===== config.mk =====
export PLATFORM = asap7
export DESIGN_NAME = esfa_array_controller
export DESIGN_NICKNAME = d
export VERILOG_FILES = /design/src/rtl/esfa_pkg.sv /design/src/rtl/esfa_hit_reduce.sv /design/src/rtl/esfa_array_controller.sv
export SDC_FILE = /design/constraint.sdc
export NUM_CORES = 1
export LEC_CHECK = 0
export BUFFER_PORTS_ARGS = -buffer_cell BUFx2_ASAP7_75t_R
export CAP_MARGIN = 40
export CORE_MARGIN = 2
export CORE_UTILIZATION = 35
export CORNER = WC
export CTS_CLUSTER_SIZE = 14
export DETAILED_ROUTE_END_ITERATION = 10
export PLACE_DENSITY = 0.59
export SLEW_MARGIN = 5
export SYNTH_ARGS = -nofsm -noshare
export SYNTH_HDL_FRONTEND = slang
export SYNTH_SLANG_ARGS = --single-unit
export TNS_END_PERCENT = 30

===== constraint.sdc =====
# times in ps, capacitances in fF
create_clock -name clk -period 690 [get_ports clk]
set_clock_uncertainty 20 [all_clocks]
set_input_delay 0 -clock clk [delete_from_list [all_inputs] [get_ports clk]]
set_output_delay 0 -clock clk [all_outputs]
set_load 3 [all_outputs]

===== src/rtl/esfa_pkg.sv =====
// Shared opcode, selector and state definitions for the ESFA array controller.
package esfa_pkg;
    localparam logic [3:0] OP_UPDATE       = 4'd0;
    localparam logic [3:0] OP_LOOKUP       = 4'd1;
    localparam logic [3:0] OP_ENCODE       = 4'd2;
    localparam logic [3:0] OP_CONG_UP      = 4'd3;
    localparam logic [3:0] OP_CONG_DOWN    = 4'd4;
    localparam logic [3:0] OP_MARK_AVAIL   = 4'd5;
    localparam logic [3:0] OP_ENRANK       = 4'd6;
    localparam logic [3:0] OP_ENRANGE      = 4'd7;
    localparam logic [3:0] OP_ALLOC_INSERT = 4'd8;

    localparam logic [7:0] SEL_IDLE = 8'hFF;

    typedef enum logic [2:0] {
        ST_IDLE,
        ST_ISSUE,
        ST_WAIT,
        ST_CAPTURE,
        ST_RESP,
        ST_ALLOC_ISSUE2,
        ST_ALLOC_WAIT2,
        ST_ALLOC_CAP2
    } state_e;
endpackage


===== src/rtl/esfa_hit_reduce.sv =====
// Combinational reduction of per-cell responses: lowest-index hit, popcount,
// and the result/context of the winning cell.
module esfa_hit_reduce #(
    parameter int NUM_CELLS = 8,
    parameter int DATA_W    = 8,
    parameter int CNT_W     = $clog2(NUM_CELLS + 1)
) (
    input  logic [NUM_CELLS-1:0]        cell_bool,
    input  logic [DATA_W*NUM_CELLS-1:0] cell_result,
    input  logic [DATA_W*NUM_CELLS-1:0] cell_context,
    output logic                        hit,
    output logic [7:0]                  hit_cell,
    output logic [CNT_W-1:0]            hit_count,
    output logic [DATA_W-1:0]           hit_value,
    output logic [DATA_W-1:0]           hit_context
);
    always_comb begin
        hit         = 1'b0;
        hit_cell    = '0;
        hit_count   = '0;
        hit_value   = '0;
        hit_context = '0;
        // descending scan: the lowest set index is the last one to write
        for (int i = NUM_CELLS - 1; i >= 0; i--) begin
            if (cell_bool[i]) begin
                hit         = 1'b1;
                hit_cell    = 8'(i);
                hit_value   = cell_result[DATA_W*i +: DATA_W];
                hit_context = cell_context[DATA_W*i +: DATA_W];
            end
        end
        for (int i = 0; i < NUM_CELLS; i++) begin
            hit_count = hit_count + CNT_W'(cell_bool[i]);
        end
    end
endmodule


===== src/rtl/esfa_array_controller.sv =====
// Command sequencer for the ESFA cell array: issues one broadcast selector per
// host command, reduces the cell responses, and runs allocate-and-insert.
//
// state           | meaning
// ST_IDLE         | cmd_ready high, waiting for a host command
// ST_ISSUE        | selector and operands on the broadcast bus for one edge
// ST_WAIT         | cells present registered outputs; reduction captured on exit
// ST_CAPTURE      | reduction held; decides response or second alloc cycle
// ST_ALLOC_ISSUE2 | update selector with metadata = free cell index
// ST_ALLOC_WAIT2  | update outputs valid; captured on exit
// ST_ALLOC_CAP2   | update result held, response follows
// ST_RESP         | rsp_valid high until rsp_ready
module esfa_array_controller
    import esfa_pkg::*;
#(
    parameter  int NUM_CELLS = 8,
    parameter  int DATA_W    = 8,
    localparam int CNT_W     = $clog2(NUM_CELLS + 1)
) (
    input  logic                        clk,
    input  logic                        rst_n,
    input  logic                        cmd_valid,
    output logic                        cmd_ready,
    input  logic [3:0]                  cmd_op,
    input  logic [DATA_W-1:0]           cmd_index,
    input  logic [DATA_W-1:0]           cmd_value,
    input  logic [DATA_W-1:0]           cmd_metadata,
    input  logic                        cmd_is_meta,
    output logic [7:0]                  cell_selector,
    output logic [DATA_W-1:0]           cell_index,
    output logic [DATA_W-1:0]           cell_value,
    output logic [DATA_W-1:0]           cell_metadata,
    output logic                        cell_is_meta,
    input  logic [NUM_CELLS-1:0]        cell_bool,
    input  logic [DATA_W*NUM_CELLS-1:0] cell_result,
    input  logic [DATA_W*NUM_CELLS-1:0] cell_context,
    output logic                        rsp_valid,
    input  logic                        rsp_ready,
    output logic                        rsp_hit,
    output logic [7:0]                  rsp_cell,
    output logic [CNT_W-1:0]            rsp_count,
    output logic [DATA_W-1:0]           rsp_value,
    output logic [DATA_W-1:0]           rsp_context,
    output logic                        rsp_err
);
    state_e              state_q, state_d;
    logic [3:0]          op_q, op_d;
    logic                cmd_ready_q, cmd_ready_d;
    logic [7:0]          sel_q, sel_d;
    logic [DATA_W-1:0]   cell_index_q, cell_index_d, cell_value_q, cell_value_d;
    logic [DATA_W-1:0]   cell_metadata_q, cell_metadata_d;
    logic                cell_is_meta_q, cell_is_meta_d;
    logic                rsp_valid_q, rsp_valid_d, rsp_hit_q, rsp_hit_d, rsp_err_q, rsp_err_d;
    logic [7:0]          rsp_cell_q, rsp_cell_d;
    logic [CNT_W-1:0]    rsp_count_q, rsp_count_d;
    logic [DATA_W-1:0]   rsp_value_q, rsp_value_d, rsp_context_q, rsp_context_d;

    logic                red_hit;
    logic [7:0]          red_cell;
    logic [CNT_W-1:0]    red_count;
    logic [DATA_W-1:0]   red_value, red_context, f_value, f_context;

    esfa_hit_reduce #(.NUM_CELLS(NUM_CELLS), .DATA_W(DATA_W), .CNT_W(CNT_W)) u_reduce (
        .cell_bool   (cell_bool),
        .cell_result (cell_result),
        .cell_context(cell_context),
        .hit         (red_hit),
        .hit_cell    (red_cell),
        .hit_count   (red_count),
        .hit_value   (red_value),
        .hit_context (red_context)
    );

    // after the update cycle the response reports the allocated cell, not the lowest hit
    always_comb begin
        f_value   = '0;
        f_context = '0;
        for (int i = 0; i < NUM_CELLS; i++) begin
            if (rsp_cell_q == 8'(i)) begin
                f_value   = cell_result[DATA_W*i +: DATA_W];
                f_context = cell_context[DATA_W*i +: DATA_W];
            end
        end
    end

    always_comb begin
        state_d         = state_q;
        op_d            = op_q;
        cmd_ready_d     = 1'b0;
        sel_d           = SEL_IDLE;
        cell_index_d    = cell_index_q;
        cell_value_d    = cell_value_q;
        cell_metadata_d = cell_metadata_q;
        cell_is_meta_d  = cell_is_meta_q;
        rsp_valid_d     = rsp_valid_q;
        rsp_hit_d       = rsp_hit_q;
        rsp_cell_d      = rsp_cell_q;
        rsp_count_d     = rsp_count_q;
        rsp_value_d     = rsp_value_q;
        rsp_context_d   = rsp_context_q;
        rsp_err_d       = rsp_err_q;
        case (state_q)
            ST_IDLE: begin
                cmd_ready_d = 1'b1;
                if (cmd_valid) begin
                    cmd_ready_d     = 1'b0;
                    op_d            = cmd_op;
                    cell_index_d    = cmd_index;
                    cell_value_d    = cmd_value;
                    cell_metadata_d = cmd_metadata;
                    cell_is_meta_d  = cmd_is_meta;
                    rsp_hit_d       = 1'b0;
                    rsp_cell_d      = '0;
                    rsp_count_d     = '0;
                    rsp_value_d     = '0;
                    rsp_context_d   = '0;
                    rsp_err_d       = 1'b0;
                    if (cmd_op > OP_ALLOC_INSERT) begin
                        rsp_err_d   = 1'b1;
                        rsp_valid_d = 1'b1;
                        state_d     = ST_RESP;
                    end else begin
                        sel_d   = (cmd_op == OP_ALLOC_INSERT) ? 8'(OP_MARK_AVAIL) : 8'(cmd_op[2:0]);
                        state_d = ST_ISSUE;
                    end
                end
            end
            ST_ISSUE: state_d = ST_WAIT;
            ST_WAIT: begin
                rsp_hit_d     = red_hit;
                rsp_cell_d    = red_cell;
                rsp_count_d   = red_count;
                rsp_value_d   = red_value;
                rsp_context_d = red_context;
                state_d       = ST_CAPTURE;
            end
            ST_CAPTURE: begin
                if (op_q == OP_ALLOC_INSERT && rsp_hit_q) begin
                    sel_d           = 8'(OP_UPDATE);
                    cell_metadata_d = rsp_cell_q;
                    cell_is_meta_d  = 1'b1;
                    state_d         = ST_ALLOC_ISSUE2;
                end else begin
                    rsp_err_d   = (op_q == OP_ALLOC_INSERT);
                    rsp_valid_d = 1'b1;
                    state_d     = ST_RESP;
                end
            end
            ST_ALLOC_ISSUE2: state_d = ST_ALLOC_WAIT2;
            ST_ALLOC_WAIT2: begin
                rsp_hit_d     = red_hit;
                rsp_count_d   = red_count;
                rsp_value_d   = f_value;
                rsp_context_d = f_context;
                state_d       = ST_ALLOC_CAP2;
            end
            ST_ALLOC_CAP2: begin
                rsp_valid_d = 1'b1;
                state_d     = ST_RESP;
            end
            ST_RESP: begin
                if (rsp_ready) begin
                    rsp_valid_d = 1'b0;
                    cmd_ready_d = 1'b1;
                    state_d     = ST_IDLE;
                end
            end
            default: begin
                cmd_ready_d = 1'b1;
                state_d     = ST_IDLE;
            end
        endcase
    end

    always_ff @(posedge clk or negedge rst_n) begin
        if (!rst_n) begin
            state_q         <= ST_IDLE;
            op_q            <= '0;
            cmd_ready_q     <= 1'b1;
            sel_q           <= SEL_IDLE;
            cell_index_q    <= '0;
            cell_value_q    <= '0;
            cell_metadata_q <= '0;
            cell_is_meta_q  <= 1'b0;
            rsp_valid_q     <= 1'b0;
            rsp_hit_q       <= 1'b0;
            rsp_cell_q      <= '0;
            rsp_count_q     <= '0;
            rsp_value_q     <= '0;
            rsp_context_q   <= '0;
            rsp_err_q       <= 1'b0;
        end else begin
            state_q         <= state_d;
            op_q            <= op_d;
            cmd_ready_q     <= cmd_ready_d;
            sel_q           <= sel_d;
            cell_index_q    <= cell_index_d;
            cell_value_q    <= cell_value_d;
            cell_metadata_q <= cell_metadata_d;
            cell_is_meta_q  <= cell_is_meta_d;
            rsp_valid_q     <= rsp_valid_d;
            rsp_hit_q       <= rsp_hit_d;
            rsp_cell_q      <= rsp_cell_d;
            rsp_count_q     <= rsp_count_d;
            rsp_value_q     <= rsp_value_d;
            rsp_context_q   <= rsp_context_d;
            rsp_err_q       <= rsp_err_d;
        end
    end

    assign cmd_ready     = cmd_ready_q;
    assign cell_selector = sel_q;
    assign cell_index    = cell_index_q;
    assign cell_value    = cell_value_q;
    assign cell_metadata = cell_metadata_q;
    assign cell_is_meta  = cell_is_meta_q;
    assign rsp_valid     = rsp_valid_q;
    assign rsp_hit       = rsp_hit_q;
    assign rsp_cell      = rsp_cell_q;
    assign rsp_count     = rsp_count_q;
    assign rsp_value     = rsp_value_q;
    assign rsp_context   = rsp_context_q;
    assign rsp_err       = rsp_err_q;
endmodule


==> impl_results.html, run 1 <==
<table>
<tr><th>Metric</th><th>Value</th></tr>
<tr><th colspan="2">Place</th></tr>
<tr><td>Instance area after placement</td><td>101 um2</td></tr>
<tr><td>Count of input and output buffers</td><td>between 200 and 250</td></tr>
<tr><td>Placed insts</td><td>1029</td></tr>
<tr><td>RD Place Congestion</td><td>0.591</td></tr>
<tr><td>DP HPWL</td><td>about 2.4 mm</td></tr>
<tr><th colspan="2">Setup path</th></tr>
<tr><td>Slowest CP cell</td><td>DFFASRHQNx1_ASAP7_75t_R</td></tr>
<tr><td>Startpoint of the worst setup timing path</td><td>state_q[1]</td></tr>
<tr><td>Crit path launch type</td><td>register</td></tr>
<tr><td>Required @ worst endpoint</td><td>between 700 and 800 ps</td></tr>
<tr><td>Critical Path End Type</td><td>register</td></tr>
<tr><td>R2R setup slack</td><td>roughly 130 ps</td></tr>
<tr><td>CP Cell Sequence</td><td>INVx1, AND3x1, OA31x2, AO221x1, BUFx2</td></tr>
<tr><td>Critical register-to-register path startpoint</td><td>state_q[1]</td></tr>
<tr><td>Maximum fanout along the worst path</td><td>14</td></tr>
<tr><td>Endpoint of the lowest-slack register-to-register path</td><td>rsp_context[0]</td></tr>
<tr><td>Data arrival time of the critical path</td><td>around 610 ps</td></tr>
<tr><td>Worst stage delay on the critical path</td><td>155 ps</td></tr>
<tr><td>Worst setup path endpoint</td><td>rsp_context[0]</td></tr>
<tr><td>Critical path class</td><td>reg -&gt; reg</td></tr>
<tr><td>Worst r2r path cells</td><td>5</td></tr>
<tr><th colspan="2">Clocking</th></tr>
<tr><td>Clk buf depth</td><td>2</td></tr>
<tr><td>Count of H-tree levels built during CTS</td><td>3</td></tr>
<tr><td>Hold Buf Count CTS</td><td>155</td></tr>
<tr><td>Clock sinks</td><td>63</td></tr>
<tr><td>Number of post-CTS setup repair buffers</td><td>0</td></tr>
<tr><td>Insertion delay of the later-clocked pin in the worst-skew pair</td><td>slightly above 90 ps</td></tr>
<tr><td>Clock tree from TritonCTS</td><td>done</td></tr>
<tr><td>Clock transition at the registers of the reported paths</td><td>roughly 35 ps</td></tr>
<tr><td>Cell chosen for the clock root</td><td>BUFx4_ASAP7_75t_R</td></tr>
<tr><td>Num CTS Buffers</td><td>9</td></tr>
<tr><th colspan="2">Layout</th></tr>
<tr><td>Antenna diode count</td><td>0</td></tr>
<tr><td>Filler-free cell count of the finished design</td><td>roughly 1200</td></tr>
<tr><td>Core occupancy in the finished layout</td><td>49.6%</td></tr>
<tr><td>Post-route design area</td><td>115 um2</td></tr>
<tr><td>Filler cell count</td><td>around 1400</td></tr>
<tr><td>Fraction of layout instances using a drive strength above 1</td><td>51.4%</td></tr>
<tr><td>Final-stage net count</td><td>between 1000 and 1500</td></tr>
<tr><td>Area growth, synth to finish</td><td>39.2%</td></tr>
<tr><th colspan="2">Global route</th></tr>
<tr><td>Remaining Overflow, GRT</td><td>0</td></tr>
<tr><td>Via count of the first global-routing pass</td><td>about 8300</td></tr>
<tr><td>Overall routing resource usage</td><td>10.7%</td></tr>
<tr><td>First-pass GRT wire length</td><td>4.91 mm</td></tr>
<tr><td>Pin count of the biggest net entering global routing</td><td>44</td></tr>
<tr><th colspan="2">Floorplan</th></tr>
<tr><td>Starting utilization of the core area</td><td>35.7%</td></tr>
<tr><td>Site Rows</td><td>56</td></tr>
<tr><td>Number of top-level design ports</td><td>around 230</td></tr>
<tr><td>Vertical die dimension</td><td>19.3 um</td></tr>
<tr><td>Die width</td><td>around 19 um</td></tr>
<tr><td>Floorplan Core Area</td><td>231 um2</td></tr>
<tr><td>Area enclosed by the die boundary</td><td>about 370 um2</td></tr>
<tr><th colspan="2">Pwr</th></tr>
<tr><td>Switch Pwr</td><td>255 uW</td></tr>
<tr><td>Leakage power total</td><td>approximately 1.2 uW</td></tr>
<tr><td>Internal power consumption</td><td>357 uW</td></tr>
<tr><td>Max IR drop VDD</td><td>1.76 mV</td></tr>
<tr><td>Proportion of power drawn by the clock network</td><td>10.7%</td></tr>
<tr><td>Reg power frac</td><td>25.1%</td></tr>
<tr><td>PwrDens</td><td>5350 nW/um2</td></tr>
<tr><td>Portion of total power attributed to combinational logic</td><td>64.2%</td></tr>
<tr><td>Share of total power consumed by net switching</td><td>roughly two fifths</td></tr>
<tr><th colspan="2">STA</th></tr>
<tr><td>Final Hold Viols</td><td>1</td></tr>
<tr><td>Post-route clock period utilization</td><td>81.8%</td></tr>
<tr><td>Max Transition Viols Final</td><td>0</td></tr>
<tr><td>Worst slew margin relative to its limit</td><td>24.6%</td></tr>
<tr><td># setup viols final</td><td>0</td></tr>
<tr><td>Post-route setup TNS</td><td>0 ps</td></tr>
<tr><td>Highest Clock Rate</td><td>1.77 GHz</td></tr>
<tr><td>Pin slew with the least headroom to its limit</td><td>241 ps</td></tr>
<tr><td>RSZ-0062 raised after global routing</td><td>no</td></tr>
<tr><td>Clock period minus worst slack</td><td>565 ps</td></tr>
<tr><td>Hold WS</td><td>-1.21 ps</td></tr>
<tr><th colspan="2">Synthesis</th></tr>
<tr><td>Synth top area cells</td><td>DFFASRHQNx1_ASAP7_75t_R 29%, AO21x1_ASAP7_75t_R 9.1%, AND2x2_ASAP7_75t_R 6.1%</td></tr>
<tr><td>Sequential element share of the synthesized area</td><td>29.0%</td></tr>
<tr><td>YS warnings</td><td>1</td></tr>
<tr><td>Xor/xnor cell area share of the yosys netlist</td><td>0.973%</td></tr>
<tr><td>Fraction of the mapped netlist area in adder cells</td><td>0.991%</td></tr>
<tr><td>Synthesized-area fraction occupied by and/or/nand/nor cells</td><td>20.4%</td></tr>
<tr><td>Syn Std Cell Area</td><td>approximately 82 um2</td></tr>
<tr><td>Flip-flop and latch count after synthesis</td><td>63</td></tr>
<tr><td>Compound-cell area share of the yosys netlist</td><td>between 30% and 40%</td></tr>
<tr><td>Most frequent cell after synthesis</td><td>AO21x1_ASAP7_75t_R</td></tr>
<tr><td>Most used flip-flop cell after synthesis</td><td>DFFASRHQNx1_ASAP7_75t_R</td></tr>
<tr><td>Area leader, netlist</td><td>DFFASRHQNx1_ASAP7_75t_R</td></tr>
<tr><td>Area share of the largest cell type after synthesis</td><td>29.0%</td></tr>
<tr><td>Mean instance size in the synthesized netlist</td><td>0.123 um2</td></tr>
<tr><td>Cell types with the highest counts after synthesis</td><td>86 x AO21x1_ASAP7_75t_R, 77 x INVx1_ASAP7_75t_R, 63 x DFFASRHQNx1_ASAP7_75t_R</td></tr>
<tr><td>Post-Synthesis Cells</td><td>669</td></tr>
<tr><td>Fraction of synthesis flops using an asynchronous set or reset pin</td><td>100%</td></tr>
<tr><td>Synth unique cells</td><td>42</td></tr>
<tr><td>Dominant combinational cell family by area after synthesis</td><td>compound AO/OA/AOI/OAI gates</td></tr>
<tr><th colspan="2">Status</th></tr>
<tr><td>Status</td><td>finished with violations</td></tr>
<tr><td>Violations in the final reports</td><td>negative hold slack</td></tr>
<tr><th colspan="2">Routing</th></tr>
<tr><td>Total via count after detailed routing</td><td>8990</td></tr>
<tr><td>Antenna viol nets, final</td><td>0</td></tr>
<tr><td>Post-DR vias/cell</td><td>7.48</td></tr>
<tr><td>Total Wirelength</td><td>3.41 mm</td></tr>
<tr><td>Detailed-route DRC error count</td><td>0</td></tr>
<tr><td>Drt pass-1 iters</td><td>4</td></tr>
<tr><td>DRC marker count from the first detailed-route iteration</td><td>324</td></tr>
<tr><td>Wire length per cell after detailed routing</td><td>~2.8 um</td></tr>
<tr><th colspan="2">Run</th></tr>
<tr><td>Count of maximum capacitance violations</td><td>0</td></tr>
<tr><th colspan="2">Min path</th></tr>
<tr><td>Hold crit path type</td><td>in -&gt; async</td></tr>
</table>
[layout by cell type (no fill, tap or decap), types with 10 or more instances in the layout]
cell type	n
TIEHIx1_ASAP7_75t_R	63
OA211x2_ASAP7_75t_R	14
INVx1_ASAP7_75t_R	77
NAND2x1_ASAP7_75t_R	18
AND3x1_ASAP7_75t_R	53
AND2x2_ASAP7_75t_R	57
OR2x2_ASAP7_75t_R	10
AO32x1_ASAP7_75t_R	29
DFFASRHQNx1_ASAP7_75t_R	63
AO22x1_ASAP7_75t_R	28
AO221x1_ASAP7_75t_R	33
AO21x1_ASAP7_75t_R	86
BUFx2_ASAP7_75t_R	401
OAI21x1_ASAP7_75t_R	12
OA21x2_ASAP7_75t_R	27
OR3x1_ASAP7_75t_R	20
[layout make-up]
class                   count  area, um2  share of cell area (%)
multi-input cells         458       49.5                    43.2
tie cells                  68       2.97                    2.59
flip-flops and latches     63       23.9                    20.8
well taps                 112       3.27                    2.85
inverters                  81       3.62                    3.15
clock buffers              14       1.62                    1.41
repair buffers            404       29.6                    25.9
clock inverters             2      0.146                   0.127
[logic make-up after synthesis]
family / count (synthesis)
flops: 63
other cells: 2
simple gates: 187
compound gates: 262
fa+ha+maj: 4
buf+inv: 146
xor+xnor: 5
[worst max-delay path, delay by kind of cell, from the launching register on]
kind                   cells  cell delay (ps)
DFF                        1              155
and+or+nand+nor            1              142
buffers and inverters      2              110
AOI/OAI and AO/OA          2              106
[layer usage]
layer | routed length (um) | vias to the layer above | GRT usage, %
M7 | 0 | - | 0.0766
M1 | - | 3213 | -
M2 | 1100 | 4744 | 21.6
M6 | 0 | 0 | 0
M5 | 190 | 0 | 3.66
M4 | 584 | 137 | 6.24
M3 | 1530 | 896 | 20.9
[flip-flops by register name, summed over array words and instances, names as in the netlist, 3 cells and up]
| register | flops |
|---|---|
| rsp_cell | 3 |
| rsp_context | 8 |
| rsp_count | 4 |
| cell_index | 8 |
| state_q | 3 |
| cell_metadata | 8 |
| cell_selector | 4 |
| op_q | 4 |
| rsp_value | 8 |
| cell_value | 8 |
[power by group through the flow]
stage                     Combinational [uW]  Sequential [uW]  Clock [uW]
final                                    394              154        65.7
after global routing                     411              156        68.7
after CTS                                393              154        65.7
after detailed placement                 362              156           0
after global placement                   361              156           0
after floorplan                          282              151           0
[through the flow]
| step | total power (uW) | hold slack (ps) | setup WS (ps) |
|---|---|---|---|
| global placement | 516 | 26.2 | 148 |
| CTS | 612 | 0.462 | 129 |
| detailed placement | 518 | 25.5 | 137 |
| finish | 614 | -1.21 | 125 |
| global route | 636 | 0.364 | 107 |
| floorplan | 433 | -62.8 | 106 |
[worst min-delay path by stage]
stage / slack (ps) / to / startpoint
2_1_floorplan: -63 / cell_selector[0] / rst_n
3_3_place_gp: 26 / cell_selector[0] / cmd_op[0]
3_5_place_dp: 25 / cell_selector[2] / cmd_op[2]
4_1_cts: 0.5 / rsp_context[7] / cell_context[7]
5_1_grt: 0.4 / rsp_context[7] / cell_context[15]
6_report: -1 / rsp_count[3] / rst_n
(Power assumes the default switching activity.)
==> inputs of run 2 (changes only) <==
ABC_AREA = 1   (was unset)
PLACE_DENSITY = 0.6   (was 0.59)
clock period = 500 ps   (was 690 ps; I/O delays follow)
==> run 2 against run 1 <==
The run now ends clean; sequential share of layout area decreased by 3.8 points; clock-buffer cell count decreased by 5; clock power increased by 27%; total power increased by 57%; via count increased by 6.6%; final cell count increased by 22%; sequential power increased by 38%; design area increased by 22%; maximum frequency increased by 17%; sequential cell count unchanged; global-route usage decreased by 1.5 points; first-iteration DRC count decreased by 50%; largest cell class unchanged.
==> impl_results.html, run 2 <==
<table>
<tr><th>Metric</th><th>Value</th></tr>
<tr><th colspan="2">Synthesis</th></tr>
<tr><td>Fraction of synthesis flops using an asynchronous set or reset pin</td><td>100% (unchanged)</td></tr>
<tr><td>Most frequent cell after synthesis</td><td>INVx1_ASAP7_75t_R (was AO21x1_ASAP7_75t_R)</td></tr>
<tr><td>Area share of the largest cell type after synthesis</td><td>25.4% (was 29.0%)</td></tr>
<tr><td>Most used flip-flop cell after synthesis</td><td>DFFASRHQNx1_ASAP7_75t_R (unchanged)</td></tr>
<tr><td>YS warnings</td><td>1 (unchanged)</td></tr>
<tr><td>Post-Synthesis Cells</td><td>735 (was 669)</td></tr>
<tr><td>Sequential element share of the synthesized area</td><td>25.4% (was 29.0%)</td></tr>
<tr><td>Synth unique cells</td><td>42 (unchanged)</td></tr>
<tr><td>Flip-flop and latch count after synthesis</td><td>63 (unchanged)</td></tr>
<tr><td>Cell types with the highest counts after synthesis</td><td>81 x INVx1_ASAP7_75t_R, 66 x NAND2x1_ASAP7_75t_R, 64 x NAND3x1_ASAP7_75t_R (was 86 x AO21x1_ASAP7_75t_R, 77 x INVx1_ASAP7_75t_R, 63 x DFFASRHQNx1_ASAP7_75t_R)</td></tr>
<tr><td>Synth top area cells</td><td>DFFASRHQNx1_ASAP7_75t_R 25%, NAND3x1_ASAP7_75t_R 11%, AOI22x1_ASAP7_75t_R 8.2% (was DFFASRHQNx1_ASAP7_75t_R 29%, AO21x1_ASAP7_75t_R 9.1%, AND2x2_ASAP7_75t_R 6.1%)</td></tr>
<tr><td>Syn Std Cell Area</td><td>93.9 um2 (was 82.4 um2)</td></tr>
<tr><td>Mean instance size in the synthesized netlist</td><td>0.128 um2 (was 0.123 um2)</td></tr>
<tr><td>Area leader, netlist</td><td>DFFASRHQNx1_ASAP7_75t_R (unchanged)</td></tr>
<tr><th colspan="2">STA</th></tr>
<tr><td>Setup slack after layout</td><td>15.5 ps (was 125 ps)</td></tr>
<tr><td>Post-route clock period utilization</td><td>96.9% (was 81.8%)</td></tr>
<tr><td>Max Transition Viols Final</td><td>0 (unchanged)</td></tr>
<tr><td>RSZ-0062 raised after global routing</td><td>no (unchanged)</td></tr>
<tr><td>Highest Clock Rate</td><td>2.06 GHz (was 1.77 GHz)</td></tr>
<tr><td># setup viols final</td><td>0 (unchanged)</td></tr>
<tr><td>Hold WS</td><td>0.951 ps (was -1.21 ps)</td></tr>
<tr><td>Worst slew margin relative to its limit</td><td>31.7% (was 24.6%)</td></tr>
<tr><td>Final Hold Viols</td><td>0 (was 1)</td></tr>
<tr><td>Clock period minus worst slack</td><td>484 ps (was 565 ps)</td></tr>
<tr><td>Pin slew with the least headroom to its limit</td><td>219 ps (was 241 ps)</td></tr>
<tr><th colspan="2">Clocking</th></tr>
<tr><td>Num CTS Buffers</td><td>9 (unchanged)</td></tr>
<tr><td>Clock sinks</td><td>63 (unchanged)</td></tr>
<tr><td>Clock transition at the registers of the reported paths</td><td>39 ps (was 35 ps)</td></tr>
<tr><td>Cell chosen for the clock root</td><td>BUFx4_ASAP7_75t_R (unchanged)</td></tr>
<tr><td>Count of H-tree levels built during CTS</td><td>3 (unchanged)</td></tr>
<tr><td>Clock tree from TritonCTS</td><td>done (unchanged)</td></tr>
<tr><td>Insertion delay of the later-clocked pin in the worst-skew pair</td><td>94 ps (was 92 ps)</td></tr>
<tr><td>Clk buf depth</td><td>2 (unchanged)</td></tr>
<tr><th colspan="2">Floorplan</th></tr>
<tr><td>Number of top-level design ports</td><td>234 (unchanged)</td></tr>
<tr><td>Die width</td><td>20.4 um (was 19.3 um)</td></tr>
<tr><td>Floorplan Core Area</td><td>264 um2 (was 231 um2)</td></tr>
<tr><td>Vertical die dimension</td><td>20.4 um (was 19.3 um)</td></tr>
<tr><td>Starting utilization of the core area</td><td>35.6% (was 35.7%)</td></tr>
<tr><td>Area enclosed by the die boundary</td><td>415 um2 (was 374 um2)</td></tr>
<tr><td>Site Rows</td><td>60 (was 56)</td></tr>
<tr><th colspan="2">Routing</th></tr>
<tr><td>Total via count after detailed routing</td><td>9581 (was 8990)</td></tr>
<tr><td>Total Wirelength</td><td>3.34 mm (was 3.41 mm)</td></tr>
<tr><td>Detailed-route DRC error count</td><td>0 (unchanged)</td></tr>
<tr><td>Antenna viol nets, final</td><td>0 (unchanged)</td></tr>
<tr><td>Wire length per cell after detailed routing</td><td>2.28 um (was 2.84 um)</td></tr>
<tr><td>DRC marker count from the first detailed-route iteration</td><td>163 (was 324)</td></tr>
<tr><td>Post-DR vias/cell</td><td>6.53 (was 7.48)</td></tr>
<tr><td>Drt pass-1 iters</td><td>5 (was 4)</td></tr>
<tr><th colspan="2">Global route</th></tr>
<tr><td>Remaining Overflow, GRT</td><td>0 (unchanged)</td></tr>
<tr><td>Overall routing resource usage</td><td>9.17% (was 10.7%)</td></tr>
<tr><td>First-pass GRT wire length</td><td>4.83 mm (was 4.91 mm)</td></tr>
<tr><td>Via count of the first global-routing pass</td><td>8623 (was 8256)</td></tr>
<tr><td>Pin count of the biggest net entering global routing</td><td>43 (was 44)</td></tr>
<tr><th colspan="2">Layout</th></tr>
<tr><td>Fraction of layout instances using a drive strength above 1</td><td>49.4% (was 51.4%)</td></tr>
<tr><td>Core occupancy in the finished layout</td><td>53.0% (was 49.6%)</td></tr>
<tr><td>Final-stage net count</td><td>1515 (was 1258)</td></tr>
<tr><td>Top library cells by usage in the layout, fill and taps aside</td><td>573 x BUFx2_ASAP7_75t_R, 81 x INVx1_ASAP7_75t_R, 65 x NAND2x1_ASAP7_75t_R (was 401 x BUFx2_ASAP7_75t_R, 86 x AO21x1_ASAP7_75t_R, 77 x INVx1_ASAP7_75t_R)</td></tr>
<tr><td>Antenna diode count</td><td>0 (unchanged)</td></tr>
<tr><td>Most common library cell in the layout ignoring fill and taps</td><td>BUFx2_ASAP7_75t_R (unchanged)</td></tr>
<tr><td>Area growth, synth to finish</td><td>49.0% (was 39.2%)</td></tr>
<tr><th colspan="2">Setup path</th></tr>
<tr><td>Critical Path End Type</td><td>register (unchanged)</td></tr>
<tr><td>Buf+Inv Stages, Crit Path</td><td>3 (was 2)</td></tr>
<tr><td>Maximum fanout along the worst path</td><td>8 (was 14)</td></tr>
<tr><td>Critical path class</td><td>reg -&gt; reg (unchanged)</td></tr>
<tr><td>CP Cell Sequence</td><td>INVx4, AND3x1, AOI22x1, BUFx2, NAND2x1, BUFx2, OAI21x1, AOI21x1 (was INVx1, AND3x1, OA31x2, AO221x1, BUFx2)</td></tr>
<tr><td>Required @ worst endpoint</td><td>550 ps (was 736 ps)</td></tr>
<tr><td>Worst stage delay on the critical path</td><td>127 ps (was 155 ps)</td></tr>
<tr><td>Largest delay contributor family on the critical path</td><td>simple AND/OR/NAND/NOR gates (was flip-flops)</td></tr>
<tr><td>Crit path launch type</td><td>register (unchanged)</td></tr>
<tr><td>Data arrival time of the critical path</td><td>534 ps (was 610 ps)</td></tr>
<tr><td>Slowest CP cell</td><td>DFFASRHQNx1_ASAP7_75t_R (unchanged)</td></tr>
<tr><td>Cell repeated most along the worst path</td><td>BUFx2_ASAP7_75t_R</td></tr>
<tr><th colspan="2">Status</th></tr>
<tr><td>Status</td><td>finished clean (was finished with violations)</td></tr>
<tr><th colspan="2">Min path</th></tr>
<tr><td>Hold crit path type</td><td>in -&gt; reg (was in -&gt; async)</td></tr>
<tr><th colspan="2">Run</th></tr>
<tr><td>Count of maximum capacitance violations</td><td>0 (unchanged)</td></tr>
<tr><th colspan="2">Place</th></tr>
<tr><td>Count of input and output buffers</td><td>228 (unchanged)</td></tr>
<tr><td>DP HPWL</td><td>2.42 mm (was 2.44 mm)</td></tr>
<tr><td>RD Place Congestion</td><td>0.585 (was 0.591)</td></tr>
<tr><td>Minimum setup slack after placement</td><td>-53.6 ps (was 137 ps)</td></tr>
<tr><th colspan="2">Pwr</th></tr>
<tr><td>Max IR drop VDD</td><td>4.55 mV (was 1.76 mV)</td></tr>
<tr><td>Leakage power total</td><td>1.44 uW (was 1.21 uW)</td></tr>
<tr><td>PwrDens</td><td>6910 nW/um2 (was 5350 nW/um2)</td></tr>
</table>
==> run 2: cell types whose count changed after synthesis, moves of 33 or more <==
cell,previous run,this run
AOI22x1_ASAP7_75t_R,0,53
AO21x1_ASAP7_75t_R,86,41
AOI21x1_ASAP7_75t_R,2,58
NAND2x1_ASAP7_75t_R,18,66
AND2x2_ASAP7_75t_R,57,7
NAND3x1_ASAP7_75t_R,1,64
NOR2x1_ASAP7_75t_R,9,60
AO221x1_ASAP7_75t_R,33,0
OAI21x1_ASAP7_75t_R,12,58
==> run 2: worst paths after layout <==
path	from	to	slack (ps)	depth (start not counted)
worst max-delay path	rsp_cell[2]	rsp_value[7]	16	8
worst min-delay path	cell_context[53]	rsp_context[5]	1	7
worst max register to register	rsp_cell[2]	rsp_value[7]	16	8
worst min register to register	rsp_valid	rsp_valid	64	1
max in group asynchronous	rst_n	cmd_ready	361	6
min in group asynchronous	rst_n	cell_index[3]	20	6
==> run 2: worst reg2reg max path: stages (launching register included) <==
cell and delay [ps]:
DFFASRHQNx1_ASAP7_75t_R 127, INVx4_ASAP7_75t_R 37, AND3x1_ASAP7_75t_R 116, AOI22x1_ASAP7_75t_R 39
BUFx2_ASAP7_75t_R 41, NAND2x1_ASAP7_75t_R 15, BUFx2_ASAP7_75t_R 31, OAI21x1_ASAP7_75t_R 15
AOI21x1_ASAP7_75t_R 20
==> run 2: final cells by class <==
class / instances / area, um2
multi-input cells: 515 / 59.8
tie cells: 68 / 2.97
inverters: 97 / 4.62
clock buffers: 9 / 0.919
flip-flops and latches: 63 / 23.9
fillers: 1439 / 124
repair buffers: 588 / 43.3
clock inverters: 7 / 0.889
well taps: 120 / 3.50
==> run 2: per-layer routing <==
| metal | global-route usage (%) | wire, um | vias up |
|---|---|---|---|
| M1 | - | - | 3646 |
| M2 | 19.2 | 1120 | 5083 |
| M7 | 0 | 4 | - |
| M3 | 18.5 | 1580 | 691 |
| M4 | 4.06 | 440 | 157 |
| M5 | 3.04 | 198 | 2 |
| M6 | 0 | 0 | 2 |
==> run 2: metrics by stage <==
stage / setup TNS [ps] / std cells / total power, uW / cell area [um2]
after floorplan: -125 / 801 / 691 / 97.2
after global placement: -102 / 1125 / 810 / 114
after detailed placement: -111 / 1125 / 813 / 114
after CTS: 0 / 1372 / 953 / 133
after global routing: 0 / 1467 / 1010 / 140
final: 0 / 1467 / 966 / 140
==> run 2: power by group <==
part | total, uW | internal [uW] | switching [uW] | leakage (uW)
clock | 83.6 | 32.2 | 51.3 | 0.0263
combinational | 670 | 276 | 393 | 1.26
sequential | 213 | 191 | 21.6 | 0.148
==> run 2: timing repair <==
item	CTS	global route
endpoints found under the setup margin	0	10
hold endpoints to repair	101	9
setup buffers	0	5
hold buffers	231	90
==> run 2: cells by family after synthesis <==
family                   synth area share, %
other                                 0.0931
buffers and inverters                   10.9
adder cells (fa/ha/maj)                 1.01
AO/OA/AOI/OAI                           32.3
AND/OR/NAND/NOR                         29.7
XOR/XNOR                               0.683
flip-flops                              25.4
